`src/rtl/moosic_note_player.sv`:
```
// Tone stage: buffers (half-period, duration) note commands in a small FIFO
// and plays them back-to-back as a 1-bit square wave.
module moosic_note_player #(
  parameter int DEPTH       = 4,
  parameter int TICK_CYCLES = 250000,
  parameter int PW          = 16,
  parameter int DW          = 8
) (
  input  logic                     clk,
  input  logic                     rst_n,
  input  logic                     stop,
  input  logic                     cmd_valid,
  output logic                     cmd_ready,
  input  logic [PW-1:0]            cmd_period,
  input  logic [DW-1:0]            cmd_duration,
  output logic                     audio_out,
  output logic                     playing,
  output logic [$clog2(DEPTH):0]   fifo_level
);

  localparam int AW = $clog2(DEPTH);
  localparam int LW = AW + 1;
  localparam int SW = $clog2(TICK_CYCLES);
  localparam logic [SW-1:0] PRE_LAST = SW'(TICK_CYCLES - 1);
  localparam logic [LW-1:0] LVL_FULL = LW'(DEPTH);

  localparam logic [0:0] S_IDLE = 1'b0;
  localparam logic [0:0] S_PLAY = 1'b1;

  typedef struct packed {
    logic [PW-1:0] period;
    logic [DW-1:0] duration;
  } cmd_t;

  cmd_t          mem [DEPTH];
  logic [AW-1:0] wr_ptr, rd_ptr;
  logic [LW-1:0] level;

  logic [0:0]    state;
  logic [PW-1:0] period_r;
  logic [DW-1:0] remaining_r;
  logic [SW-1:0] prescale;
  logic [PW-1:0] phase;
  logic          audio_r;

  cmd_t head;
  logic push, pop, load, note_end, fifo_empty;

  // Handshake, pop/load decisions and end-of-note detection
  always_comb begin
    head       = mem[rd_ptr];
    fifo_empty = (level == '0);
    cmd_ready  = rst_n & ~stop & (level != LVL_FULL);
    push       = cmd_valid & cmd_ready;
    note_end   = (state == S_PLAY) && (prescale == PRE_LAST) &&
                 (remaining_r == DW'(1));
    // The head is consumed either from IDLE or exactly at a note's last edge,
    // which is what makes chaining gapless.
    pop        = ~stop & ~fifo_empty & ((state == S_IDLE) | note_end);
    load       = pop & (head.duration != '0);
  end

  // Command storage; writes are already gated by reset/stop via cmd_ready
  always_ff @(posedge clk) begin
    if (push) mem[wr_ptr] <= '{period: cmd_period, duration: cmd_duration};
  end

  // FIFO pointers and occupancy; a full FIFO never accepts, even when popping
  always_ff @(posedge clk) begin
    if (!rst_n || stop) begin
      wr_ptr <= '0;
      rd_ptr <= '0;
      level  <= '0;
    end else begin
      if (push) wr_ptr <= wr_ptr + AW'(1);
      if (pop)  rd_ptr <= rd_ptr + AW'(1);
      case ({push, pop})
        2'b10:   level <= level + LW'(1);
        2'b01:   level <= level - LW'(1);
        default: level <= level;
      endcase
    end
  end

  // Player FSM: load/chain notes, run the tick prescaler and tone phase
  always_ff @(posedge clk) begin
    if (!rst_n || stop) begin
      state       <= S_IDLE;
      period_r    <= '0;
      remaining_r <= '0;
      prescale    <= '0;
      phase       <= '0;
      audio_r     <= 1'b0;
    end else if (load) begin
      state       <= S_PLAY;
      period_r    <= head.period;
      remaining_r <= head.duration;
      prescale    <= '0;
      phase       <= '0;
      audio_r     <= 1'b0;
    end else if (note_end) begin
      state       <= S_IDLE;
      period_r    <= '0;
      remaining_r <= '0;
      prescale    <= '0;
      phase       <= '0;
      audio_r     <= 1'b0;
    end else if (state == S_PLAY) begin
      if (prescale == PRE_LAST) begin
        prescale    <= '0;
        remaining_r <= remaining_r - DW'(1);
      end else begin
        prescale <= prescale + SW'(1);
      end
      // Period 0 is a rest: phase and output stay parked at 0
      if (period_r != '0) begin
        if (phase == period_r - PW'(1)) begin
          phase   <= '0;
          audio_r <= ~audio_r;
        end else begin
          phase <= phase + PW'(1);
        end
      end
    end
  end

  assign audio_out  = audio_r;
  assign playing    = (state == S_PLAY);
  assign fifo_level = level;

endmodule
```
`config.mk`:
```
export PLATFORM = ihp-sg13g2
export DESIGN_NAME = moosic_note_player
export DESIGN_NICKNAME = d
export VERILOG_FILES = /design/src/rtl/moosic_note_player.sv
export SDC_FILE = /design/constraint.sdc
export NUM_CORES = 1
export LEC_CHECK = 0
export ABC_AREA = 1
export ABC_CLOCK_PERIOD_IN_PS = 2000
export BUFFER_PORTS_ARGS = -buffer_cell sg13g2_buf_4
export CORE_ASPECT_RATIO = 2
export CORE_MARGIN = 25
export CORE_UTILIZATION = 50
export CTS_CLUSTER_DIAMETER = 100
export DETAILED_ROUTE_END_ITERATION = 12
export PLACE_DENSITY_LB_ADDON = 0.25
export SLEW_MARGIN = 20
export SYNTH_ARGS = -nofsm -noshare
export SYNTH_HDL_FRONTEND = slang
export SYNTH_SLANG_ARGS = --single-unit
```
`constraint.sdc`:
```
create_clock -name clk -period 2 [get_ports clk]
set_input_delay 0.1 -clock clk [delete_from_list [all_inputs] [get_ports clk]]
set_output_delay 0.1 -clock clk [all_outputs]
set_load 0.02 [all_outputs]
```
==> results of run 1 <==
-- cells by family (layout without fill, tap and decap cells) --
family	after synthesis	count (layout)
XOR/XNOR	25	25
buffers and inverters	176	347
multiplexers	5	5
AO/OA/AOI/OAI	229	229
flip-flops	165	165
other	1	165
AND/OR/NAND/NOR	391	391
-- power by group --
group          internal [uW]  switching [uW]  total (uW)
Sequential              4660            55.1        4720
Combinational            197             258         455
Clock                   2380            1080        3450
-- cell type report --
cell class	count	area share
Multi-Input combinational cell	650	0.308
Inverter	125	0.0362
Sequential cell	165	0.420
Clock buffer	49	0.0781
Timing Repair Buffer	168	0.0939
Tie cell	165	0.0622
Clock inverter	5	0.00141
-- repair_timing --
| item | in CTS | in global routing |
|---|---|---|
| hold buffers | 23 | 0 |
| resized for setup | 1 | 28 |
| pin swaps | 1 | 12 |
| setup endpoints to repair | 8 | 50 |
| cloned | 0 | 0 |
| hold endpoints to repair | 87 | 0 |
| setup buffers | 1 | 21 |
-- cells in the final DEF, fill, tap and decap left out, types with 6 or more instances in the layout --
cell type,Yosys,routed
nor2_2,5,8
nand2b_1,9,9
nand3_1,27,27
nor3_2,13,14
inv_1,122,123
buf_4,2,37
buf_2,3,17
dfrbpq_1,165,163
nand2_1,190,184
dlygate4sd3_1,0,23
buf_1,43,86
tiehi,1,165
buf_8,2,38
inv_2,2,6
xor2_1,6,6
xnor2_1,19,19
buf_16,1,16
nor3_1,33,32
nor2b_1,7,6
nor4_1,7,6
nand2_2,7,13
a21o_1,10,10
nand4_1,24,24
a22oi_1,6,6
o21ai_1,157,157
a21oi_1,56,56
nor2_1,55,52
-- sequential cells by signal (all words and copies together) (netlist names), named ones only --
| name | flops |
|---|---|
| prescale | 18 |
| audio_out | 1 |
| wr_ptr | 2 |
| phase | 16 |
| playing | 1 |
| period_r | 16 |
| fifo_level | 3 |
| remaining_r | 8 |
| rd_ptr | 2 |
| mem | 96 |
-- layer usage --
layer / vias to the layer above / track usage / wire [um]
Metal5: - / 0 / 12
Metal4: 2 / 0.00333 / 1360
Metal3: 172 / 0.0874 / 9090
Metal2: 3129 / 0.205 / 16700
Metal1: 3880 / - / -
-- final timing paths --
check | from | end | slack [ns]
max | period_r[0]$_SDFFE_PP0P_ | phase[14]$_SDFFE_PP0P_ | 0.007
min | cmd_period[12] | mem[0][20]$_DFFE_PP_ | 0.007
max reg2reg | period_r[0]$_SDFFE_PP0P_ | phase[14]$_SDFFE_PP0P_ | 0.007
min reg2reg | mem[1][16]$_DFFE_PP_ | mem[1][16]$_DFFE_PP_ | 0.29
-- metrics by stage --
stage	setup WS [ns]	power (uW)	std cells	area, um^2	utilization
after floorplan	0.210	5020	1156	16300	-
after global placement	-0.0375	5140	1229	17100	0.577
after detailed placement	-0.0385	5160	1229	17100	0.577
after CTS	0.0202	8640	1307	19000	0.642
after global routing	-0.107	8880	1327	19300	0.650
final	0.00672	8630	1327	19300	0.650
-- worst reg2reg max path, delay by kind of cell, from the launching register on --
| family | cells | stage delay, ns |
|---|---|---|
| AND/OR/NAND/NOR | 13 | 1.43 |
| flip-flops | 1 | 0.18 |
| buffers and inverters | 3 | 0.28 |
==> results.cfg, run 1 <==
[status]
status = complete, but fails checks
violations = max-fanout violations

[grt]
grt.overflow.total = 0
grt_max_degree = 17
antenna_found_initial = 0
grt_pass1_vias = 6995
grtUsageTotal = 0.0705
grt_pass1_wl_um = 42900

[hold_path]
min_path_cells = 3
min_path_type = input port to register

[yosys]
avgSynthCellArea_um2 = 15.2
yosys.area.top_type = dfrbpq_1
synthSimpleGateAreaFrac = 0.218
ys_seq_elements = 165
synthTopCellsByCount = 190 x nand2_1, 165 x dfrbpq_1, 157 x o21ai_1, 122 x inv_1, 56 x a21oi_1
ys_seq_area_frac = 0.535
synth.most_common_cell = nand2_1
synth.area.top_cells = dfrbpq_1 53%, o21ai_1 9.4%, nand2_1 9.1%, inv_1 4.4%, a21oi_1 3.4%
yosysTopAreaCellShare = 0.535
netlist-cell-type-count = 32
synth-xor-area-share = 0.0240
synth-compound-area-share = 0.141
synthCells = 992
yosys_warnings = 1
synth_comb_area_leader = simple AND/OR/NAND/NOR gates
dominantRegCellSynth = dfrbpq_1
netlist_area_um2 = 15100
synthMuxAreaShare = 0.00600

[worst_setup_path]
crit_top_cell = nand2_2
worstPathArrival_ns = 2.25
path_buf_inv = 3
critPathTopFamily = simple AND/OR/NAND/NOR gates
worst-setup-path-type = register to register
worst_setup_path_start_kind = register
cp-end-kind = register
required_ns = 2.26
crit_chain = nor2_2 -> nand4_1 -> nor3_2 -> nand4_1 -> nor3_2 -> nand3_1 -> buf_1 -> nor2_2 -> nand2_2 -> nand2_2 -> nand2_2 -> nand2_2 -> nand4_1 -> inv_4 -> buf_4 -> nor3_2
path_max_fanout = 4
cp_slowest_cell = nand4_1
worstRegToRegCells = 16
path_depth = 16
crit_path_max_incr_delay_ns = 0.20

[timing]
worst_pin_slew_ns = 0.370
hold_viol_final = 0
hold_ws_ns = 0.00734
drv_slew = 0
min_period_over_period = 0.997
rsz0062_at_grt = yes
setup_viol = 0
slew_headroom = 0.852
setup_tns_ns = 0
drv_fanout = 1
period_minus_slack_ns = 1.99
max_freq_mhz = 502
skew_ns = 0.0138

[die]
ios = 34
die_x_um = 173
taps = 0
start_util = 0.511
fp-row-count = 64
core-area_um2 = 29600
die_area_um2 = 51200
die_y_um = 296

[clocking]
cts_tree = done
cts_buffer_depth = 3
insertion_delay_ns = 0.38
cts_made_buffers = 49
cts.sinks = 165
root_buffer = buf_8
h-tree-depth = 5
path_clk_slew_ns = 0.03

[detailed_routing]
drt-pass1-iter-count = 4
wire_per_inst_um = 20.5
dr.first_iter.drc_count = 403
drt_wl_total_um = 27200
antenna_left = 0
num_vias = 7183
drc_errors = 0
vias_per_cell = 5.41

[finish]
area_growth_pct = 27.4
nFillCells = 1537
multi_input_area_um2 = 5930
drive_gt1_frac = 0.118
regArea_um2 = 8090
layout.nets = 1352
antennaDiodeCount = 0

[place]
numPortBuffers = 33
place.gp.congestion = 0.456
dp_hpwl_um = 20300

[flow_run]
cap_violations = 0

[power]
ir_drop_mv = 7.80
power-per-cell-area_nw_per_um2 = 448
p_leak_uw = 0.751
(Power assumes the default switching activity.)
==> inputs of run 2 (changes only) <==
ABC_AREA = 0   (was 1)
==> run 2 against run 1 <==
  * The run still ends with max-fanout violations unresolved
  * Synthesized area decreased by 2.2%
  * Wire length shrank 6.2%
  * Via count fell by 22%
==> results.cfg, run 2 <==
[detailed_routing]
drt-pass1-iter-count = 4
antenna_left = 0
dr.first_iter.drc_count = 254
num_vias = 5626
drt_wl_total_um = 25500
route.metal4.wl_um = 1420
vias_per_cell = 5.87
wire_per_inst_um = 26.6
wl_metal3_um = 8610
wl_metal2_um = 15500
drc_errors = 0

[timing]
hold_ws_ns = 0.0280
period_minus_slack_ns = 1.89
min_period_over_period = 0.944
worst_pin_slew_ns = 0.445
max_freq_mhz = 530
skew_ns = 0.00738
drv_slew = 0
slew_headroom = 0.822
setup_slack_ns = 0.112
drv_fanout = 1
rsz0062_at_grt = no
setup_viol = 0
hold_viol_final = 0

[yosys]
netlist-cell-type-count = 34
synthCells = 683
ys_seq_area_frac = 0.547
synth.most_common_cell = dfrbpq_1
yosysTopAreaCellShare = 0.547
synthTopCellsByCount = 165 x dfrbpq_1, 97 x mux2_1, 58 x nand2_1, 43 x nor2_1, 29 x xor2_1
ys_seq_elements = 165
netlist_area_um2 = 14800
yosys.area.top_type = dfrbpq_1
yosys_warnings = 1
avgSynthCellArea_um2 = 21.6
dominantRegCellSynth = dfrbpq_1
synth.area.top_cells = dfrbpq_1 55%, mux2_1 12%, mux4_1 6.2%, nand2_1 2.8%, xor2_1 2.8%

[grt]
grt_pass1_vias = 5818
grt_max_degree = 17
antenna_found_initial = 0
grt.overflow.total = 0
grt_busiest_layer = Metal2
grt_util_metal3 = 0.0864
grt_util_metal2 = 0.200
grtUsageTotal = 0.0707
grt_pass1_wl_um = 40200
use_metal4 = 0.00906

[die]
taps = 0
ios = 34
die_area_um2 = 50300
fp-row-count = 63
die_y_um = 293
start_util = 0.513
core-area_um2 = 28800
die_x_um = 172

[finish]
finalNonFillerCells = 959
layout.nets = 984
drive_gt1_frac = 0.113
regMostFlops = mem
antennaDiodeCount = 0
final_cell_mix = 165 x dfrbpq_1, 165 x tiehi, 97 x mux2_1
final_cell_area_um2 = 18200
reg_top3 = mem x96, prescale x18
largest_reg_flops = 96
area_growth_pct = 23.3

[place]
placed_cell_area_um2 = 16200
place_inst = 876
numPortBuffers = 33
dp_hpwl_um = 19400
post-place-ws_ns = -0.0310
place.gp.congestion = 0.516

[clocking]
h-tree-depth = 5
cts_buffer_depth = 3
path_clk_slew_ns = 0.03
cts_made_buffers = 49
cts_tree = done
root_buffer = buf_8
cts.sinks = 165
insertion_delay_ns = 0.37

[status]
violations = max-fanout violations
status = complete, but fails checks

[worst_setup_path]
worst_setup_path_start_kind = register
cp-end-kind = register
worst-setup-path-type = register to register
path_max_fanout = 8
worstPathArrival_ns = 2.13
required_ns = 2.25

[power]
ir_drop_mv = 4.99
fin_total_pwr_uw = 8560
p_leak_uw = 0.793
power-per-cell-area_nw_per_um2 = 470

[flow_run]
cap_violations = 0

[hold_path]
min_path_type = input port to register
[run 2: cell count changes in the layout (fill, tap and decap cells not counted), sizes merged, moves of 7 or more]
cell | before | now
a21oi | 56 | 22
xor2 | 6 | 29
nand2 | 197 | 58
o21ai | 157 | 27
nor4 | 7 | 16
or2 | 1 | 8
nor3 | 46 | 9
mux4 | 0 | 24
nor2 | 60 | 53
buf | 194 | 129
inv | 130 | 26
mux2 | 5 | 97
nand3 | 27 | 19
nand4 | 24 | 10
[run 2: power breakdown]
part           switching, uW  internal [uW]
clock                   1070           2380
combinational            170            223
sequential              56.0           4660
total                   1290           7260
[run 2: final cells by class]
type,instances,area (um^2)
Inverter,21,114
Clock buffer,49,1500
Multi-Input combinational cell,449,6040
Tie cell,165,1200
Sequential cell,165,8080
Fill cell,1337,10600
Timing Repair Buffer,105,1260
Clock inverter,5,27.2
[run 2: metal layers]
metal | up-vias | part of all wire
Metal5 | - | 0
Metal3 | 166 | 0.34
Metal1 | 2942 | -
Metal4 | 0 | 0.056
Metal2 | 2518 | 0.61
[run 2: worst paths after layout]
check	from	end	slack (ns)	depth (start not counted)
max	period_r[3]$_SDFFE_PP0P_	phase[3]$_SDFFE_PP0P_	0.11	9
min	stop	remaining_r[3]$_SDFFE_PP0P_	0.03	4
max reg2reg	period_r[3]$_SDFFE_PP0P_	phase[3]$_SDFFE_PP0P_	0.11	9
min reg2reg	mem[1][19]$_DFFE_PP_	mem[1][19]$_DFFE_PP_	0.31	1
[run 2: per-stage QoR]
step	utilization	setup TNS (ns)
floorplan	-	0
global placement	0.563	-0.0417
detailed placement	0.563	-0.157
CTS	0.631	0
global route	0.633	0
finish	0.633	0
[run 2: critical path: stages (launching register included)]
cell and delay [ns]:
dfrbpq_1 0.23, nor4_2 0.26, nand3_1 0.21, buf_1 0.13
nor4_2 0.15, nor4_2 0.08, nor4_2 0.22, a21o_1 0.23
buf_2 0.19, nor2_2 0.06
[run 2: cells by family after synthesis]
family,Yosys count,share of synthesized area
compound gates,60,0.0401
simple gates,216,0.135
buf+inv,68,0.0459
flops,165,0.547
mux,121,0.181
other cells,1,0.000491
xor+xnor,52,0.0511
[run 2: timing repair]
| item | CTS | global route |
|---|---|---|
| hold endpoints to repair | 99 | 0 |
| setup endpoints to repair | 13 | 37 |
| setup buffers | 2 | 2 |
| pin swaps | 1 | 3 |
| gates resized for setup | 1 | 5 |
| hold buffers | 25 | 0 |
==> inputs of run 3 (changes only) <==
ABC_AREA = 1   (was 0)
ABC_CLOCK_PERIOD_IN_PS = 1600   (was 2000)
clock period = 1.6 ns   (was 2 ns; I/O delays follow)
==> run 3 against run 2 <==
  * Non-clock buffer count increased by 177
  * First-iteration DRC count increased by 63%
  * Worst setup slack got worse by 0.36 ns
  * Clock skew increased by 0.0031 ns
  * Register-to-register slack got worse by 0.36 ns
  * Maximum frequency increased by 1.9%
  * Critical path type unchanged
  * Sequential share of layout area decreased by 5.7 points
  * The run ends with max-fanout violations, negative setup slack unresolved
  * Count of clock-buffer cells in the layout increased by 1
  * Critical path depth increased by 9
  * Total power increased by 28%
  * Core utilization increased by 7.4 points
==> results.cfg, run 3 (synthesis gave the netlist of run 1 again) <==
[finish]
layout_commonest_cell = buf_1
nFillCells = 1377
regMostFlops = mem
antennaDiodeCount = 0
finalNonFillerCells = 1442
largest_reg_flops = 96
area_growth_pct = 38.4
drive_gt1_frac = 0.166
postLayoutCoreUtil = 0.707
final_cell_mix = 173 x buf_1, 166 x nand2_1, 165 x tiehi
reg_top3 = mem x96, prescale x18
layout.nets = 1466

[detailed_routing]
drt_wl_total_um = 28700
drc_errors = 0
antenna_left = 0
drt-pass1-iter-count = 4
num_vias = 7654
vias_per_cell = 5.31
dr.first_iter.drc_count = 415
wire_per_inst_um = 19.9

[timing]
slew_headroom = 0.912
period_minus_slack_ns = 1.85
setup_slack_ns = -0.253
skew_ns = 0.0105
min_period_over_period = 1.16
setup_tns_ns = -7.02
drv_fanout = 1
rsz0062_at_grt = yes
hold_viol_final = 0
max_freq_mhz = 540
setup_viol = 60
hold_ws_ns = 0.0159
worst_pin_slew_ns = 0.221
drv_slew = 0

[worst_setup_path]
crit_top_cell = nand2_2
ff2ff_setup_slack_ns = -0.25
worstPathArrival_ns = 2.10
path_depth = 18
required_ns = 1.85
crit_path_max_incr_delay_ns = 0.18
path_max_fanout = 7
cp_slowest_cell = dfrbpq_2
cp-end-kind = register
crit_path_end = phase[15]$_SDFFE_PP0P_
worst-setup-path-type = register to register
reg2reg_to = phase[15]$_SDFFE_PP0P_
critPathLaunch = period_r[0]$_SDFFE_PP0P_
path_buf_inv = 5
worstRegToRegCells = 18
r2r_start = period_r[0]$_SDFFE_PP0P_
worst_setup_path_start_kind = register
crit_chain = nor2_2 -> nand4_1 -> nor3_2 -> nand4_1 -> buf_4 -> nor3_2 -> nand3_1 -> buf_4 -> nor2_2 -> nand2_2 -> nand2_2 -> nand2_2 -> nand2_2 -> nand4_1 -> buf_2 -> inv_4 -> buf_8 -> nor3_2
critPathTopFamily = simple AND/OR/NAND/NOR gates

[status]
status = complete, but fails checks
violations = max-fanout violations, negative setup slack

[clocking]
cts_tree = done
insertion_delay_ns = 0.37
cts_made_buffers = 49
path_clk_slew_ns = 0.03
root_buffer = buf_8
cts_buffer_depth = 3
h-tree-depth = 5
cts.sinks = 165

[die]
die_area_um2 = 51200
die_x_um = 173
ios = 34
fp-row-count = 64
core-area_um2 = 29600
die_y_um = 296
taps = 0
start_util = 0.511

[place]
place.gp.congestion = 0.467
place_inst = 1312
numPortBuffers = 33
dp_hpwl_um = 20100

[grt]
grtUsageTotal = 0.0739
grt.overflow.total = 0
grt_pass1_wl_um = 45400
grt_max_degree = 17
grt_pass1_vias = 7435
antenna_found_initial = 0

[power]
combPwrFrac = 0.063
power.net_switching_uw = 1780
p_leak_uw = 0.693
swShare = 0.163
power-per-cell-area_nw_per_um2 = 522
clkPwrFrac = 0.398
ir_drop_mv = 9.92
seq_power_share = 0.539
p_int_uw = 9140

[hold_path]
min_path_type = input port to register
hold_start = cmd_valid

[flow_run]
cap_violations = 0
run 3: cell count changes in the layout (fill, tap and decap cells not counted), moves of 14 or more:
| cell | before | now |
|---|---|---|
| nand2_2 | 0 | 31 |
| nand2_1 | 58 | 166 |
| mux4_1 | 24 | 0 |
| nand4_1 | 10 | 24 |
| nor3_2 | 1 | 30 |
| a21oi_1 | 22 | 52 |
| mux2_1 | 97 | 5 |
| xor2_1 | 29 | 6 |
| buf_8 | 34 | 49 |
| inv_1 | 26 | 116 |
| buf_1 | 39 | 173 |
| o21ai_1 | 27 | 157 |
run 3: per-layer routing:
metal	GRT usage	wire length (um)	vias to the layer above
Metal5	0	25	-
Metal2	0.213	17600	3308
Metal3	0.0938	9640	216
Metal4	0.00205	1410	3
Metal1	-	-	4127
run 3: final cells by class:
type / instances / area, um^2 / area share
multi-input combinational: 650 / 6170 / 0.295
clock inverter: 5 / 27.2 / 0.00130
inverter: 125 / 720 / 0.0344
tie: 165 / 1200 / 0.0572
sequential: 165 / 8090 / 0.387
clock buffer: 50 / 1510 / 0.0722
timing repair buffer: 282 / 3210 / 0.153
run 3: worst min path at each step:
stage / endpoint / slack (ns) / cells after the start
5_1_grt: wr_ptr[1]$_SDFFE_PP0P_ / 0.01 / 5
3_3_place_gp: mem[3][23]$_DFFE_PP_ / 0.28 / 2
2_1_floorplan: mem[3][10]$_DFFE_PP_ / 0.23 / 2
4_1_cts: wr_ptr[0]$_SDFFE_PP0P_ / 0.01 / 5
6_report: wr_ptr[1]$_SDFFE_PP0P_ / 0.02 / 5
3_5_place_dp: mem[2][17]$_DFFE_PP_ / 0.28 / 2
run 3: tightest hold or removal path, stage by stage:
cell     delay, ns
buf_4         0.06
nand2_2       0.05
nor2_2        0.06
nor2_1        0.06
nor3_1        0.04
run 3: power by group through the flow:
| stage | Clock [uW] | Combinational (uW) | Sequential (uW) |
|---|---|---|---|
| after floorplan | 0 | 356 | 5920 |
| after global placement | 0 | 532 | 5930 |
| after detailed placement | 0 | 543 | 5940 |
| after CTS | 4390 | 627 | 5890 |
| after global routing | 4600 | 759 | 5900 |
| final | 4350 | 685 | 5890 |
run 3: repair_timing:
action,in CTS,in global routing
setup endpoints to repair,54,111
hold endpoints to repair,96,0
gates resized for setup,38,76
setup buffers,46,26
hold buffers,24,0
pin swaps,23,33
run 3: per-stage QoR:
stage	instance area (um^2)	total power [uW]	worst slack (ns)
detailed placement	17900	6480	-0.278
CTS	20400	10900	-0.265
finish	20900	10900	-0.253
floorplan	16400	6280	-0.181
global placement	17900	6470	-0.211
global route	20900	11300	-0.409
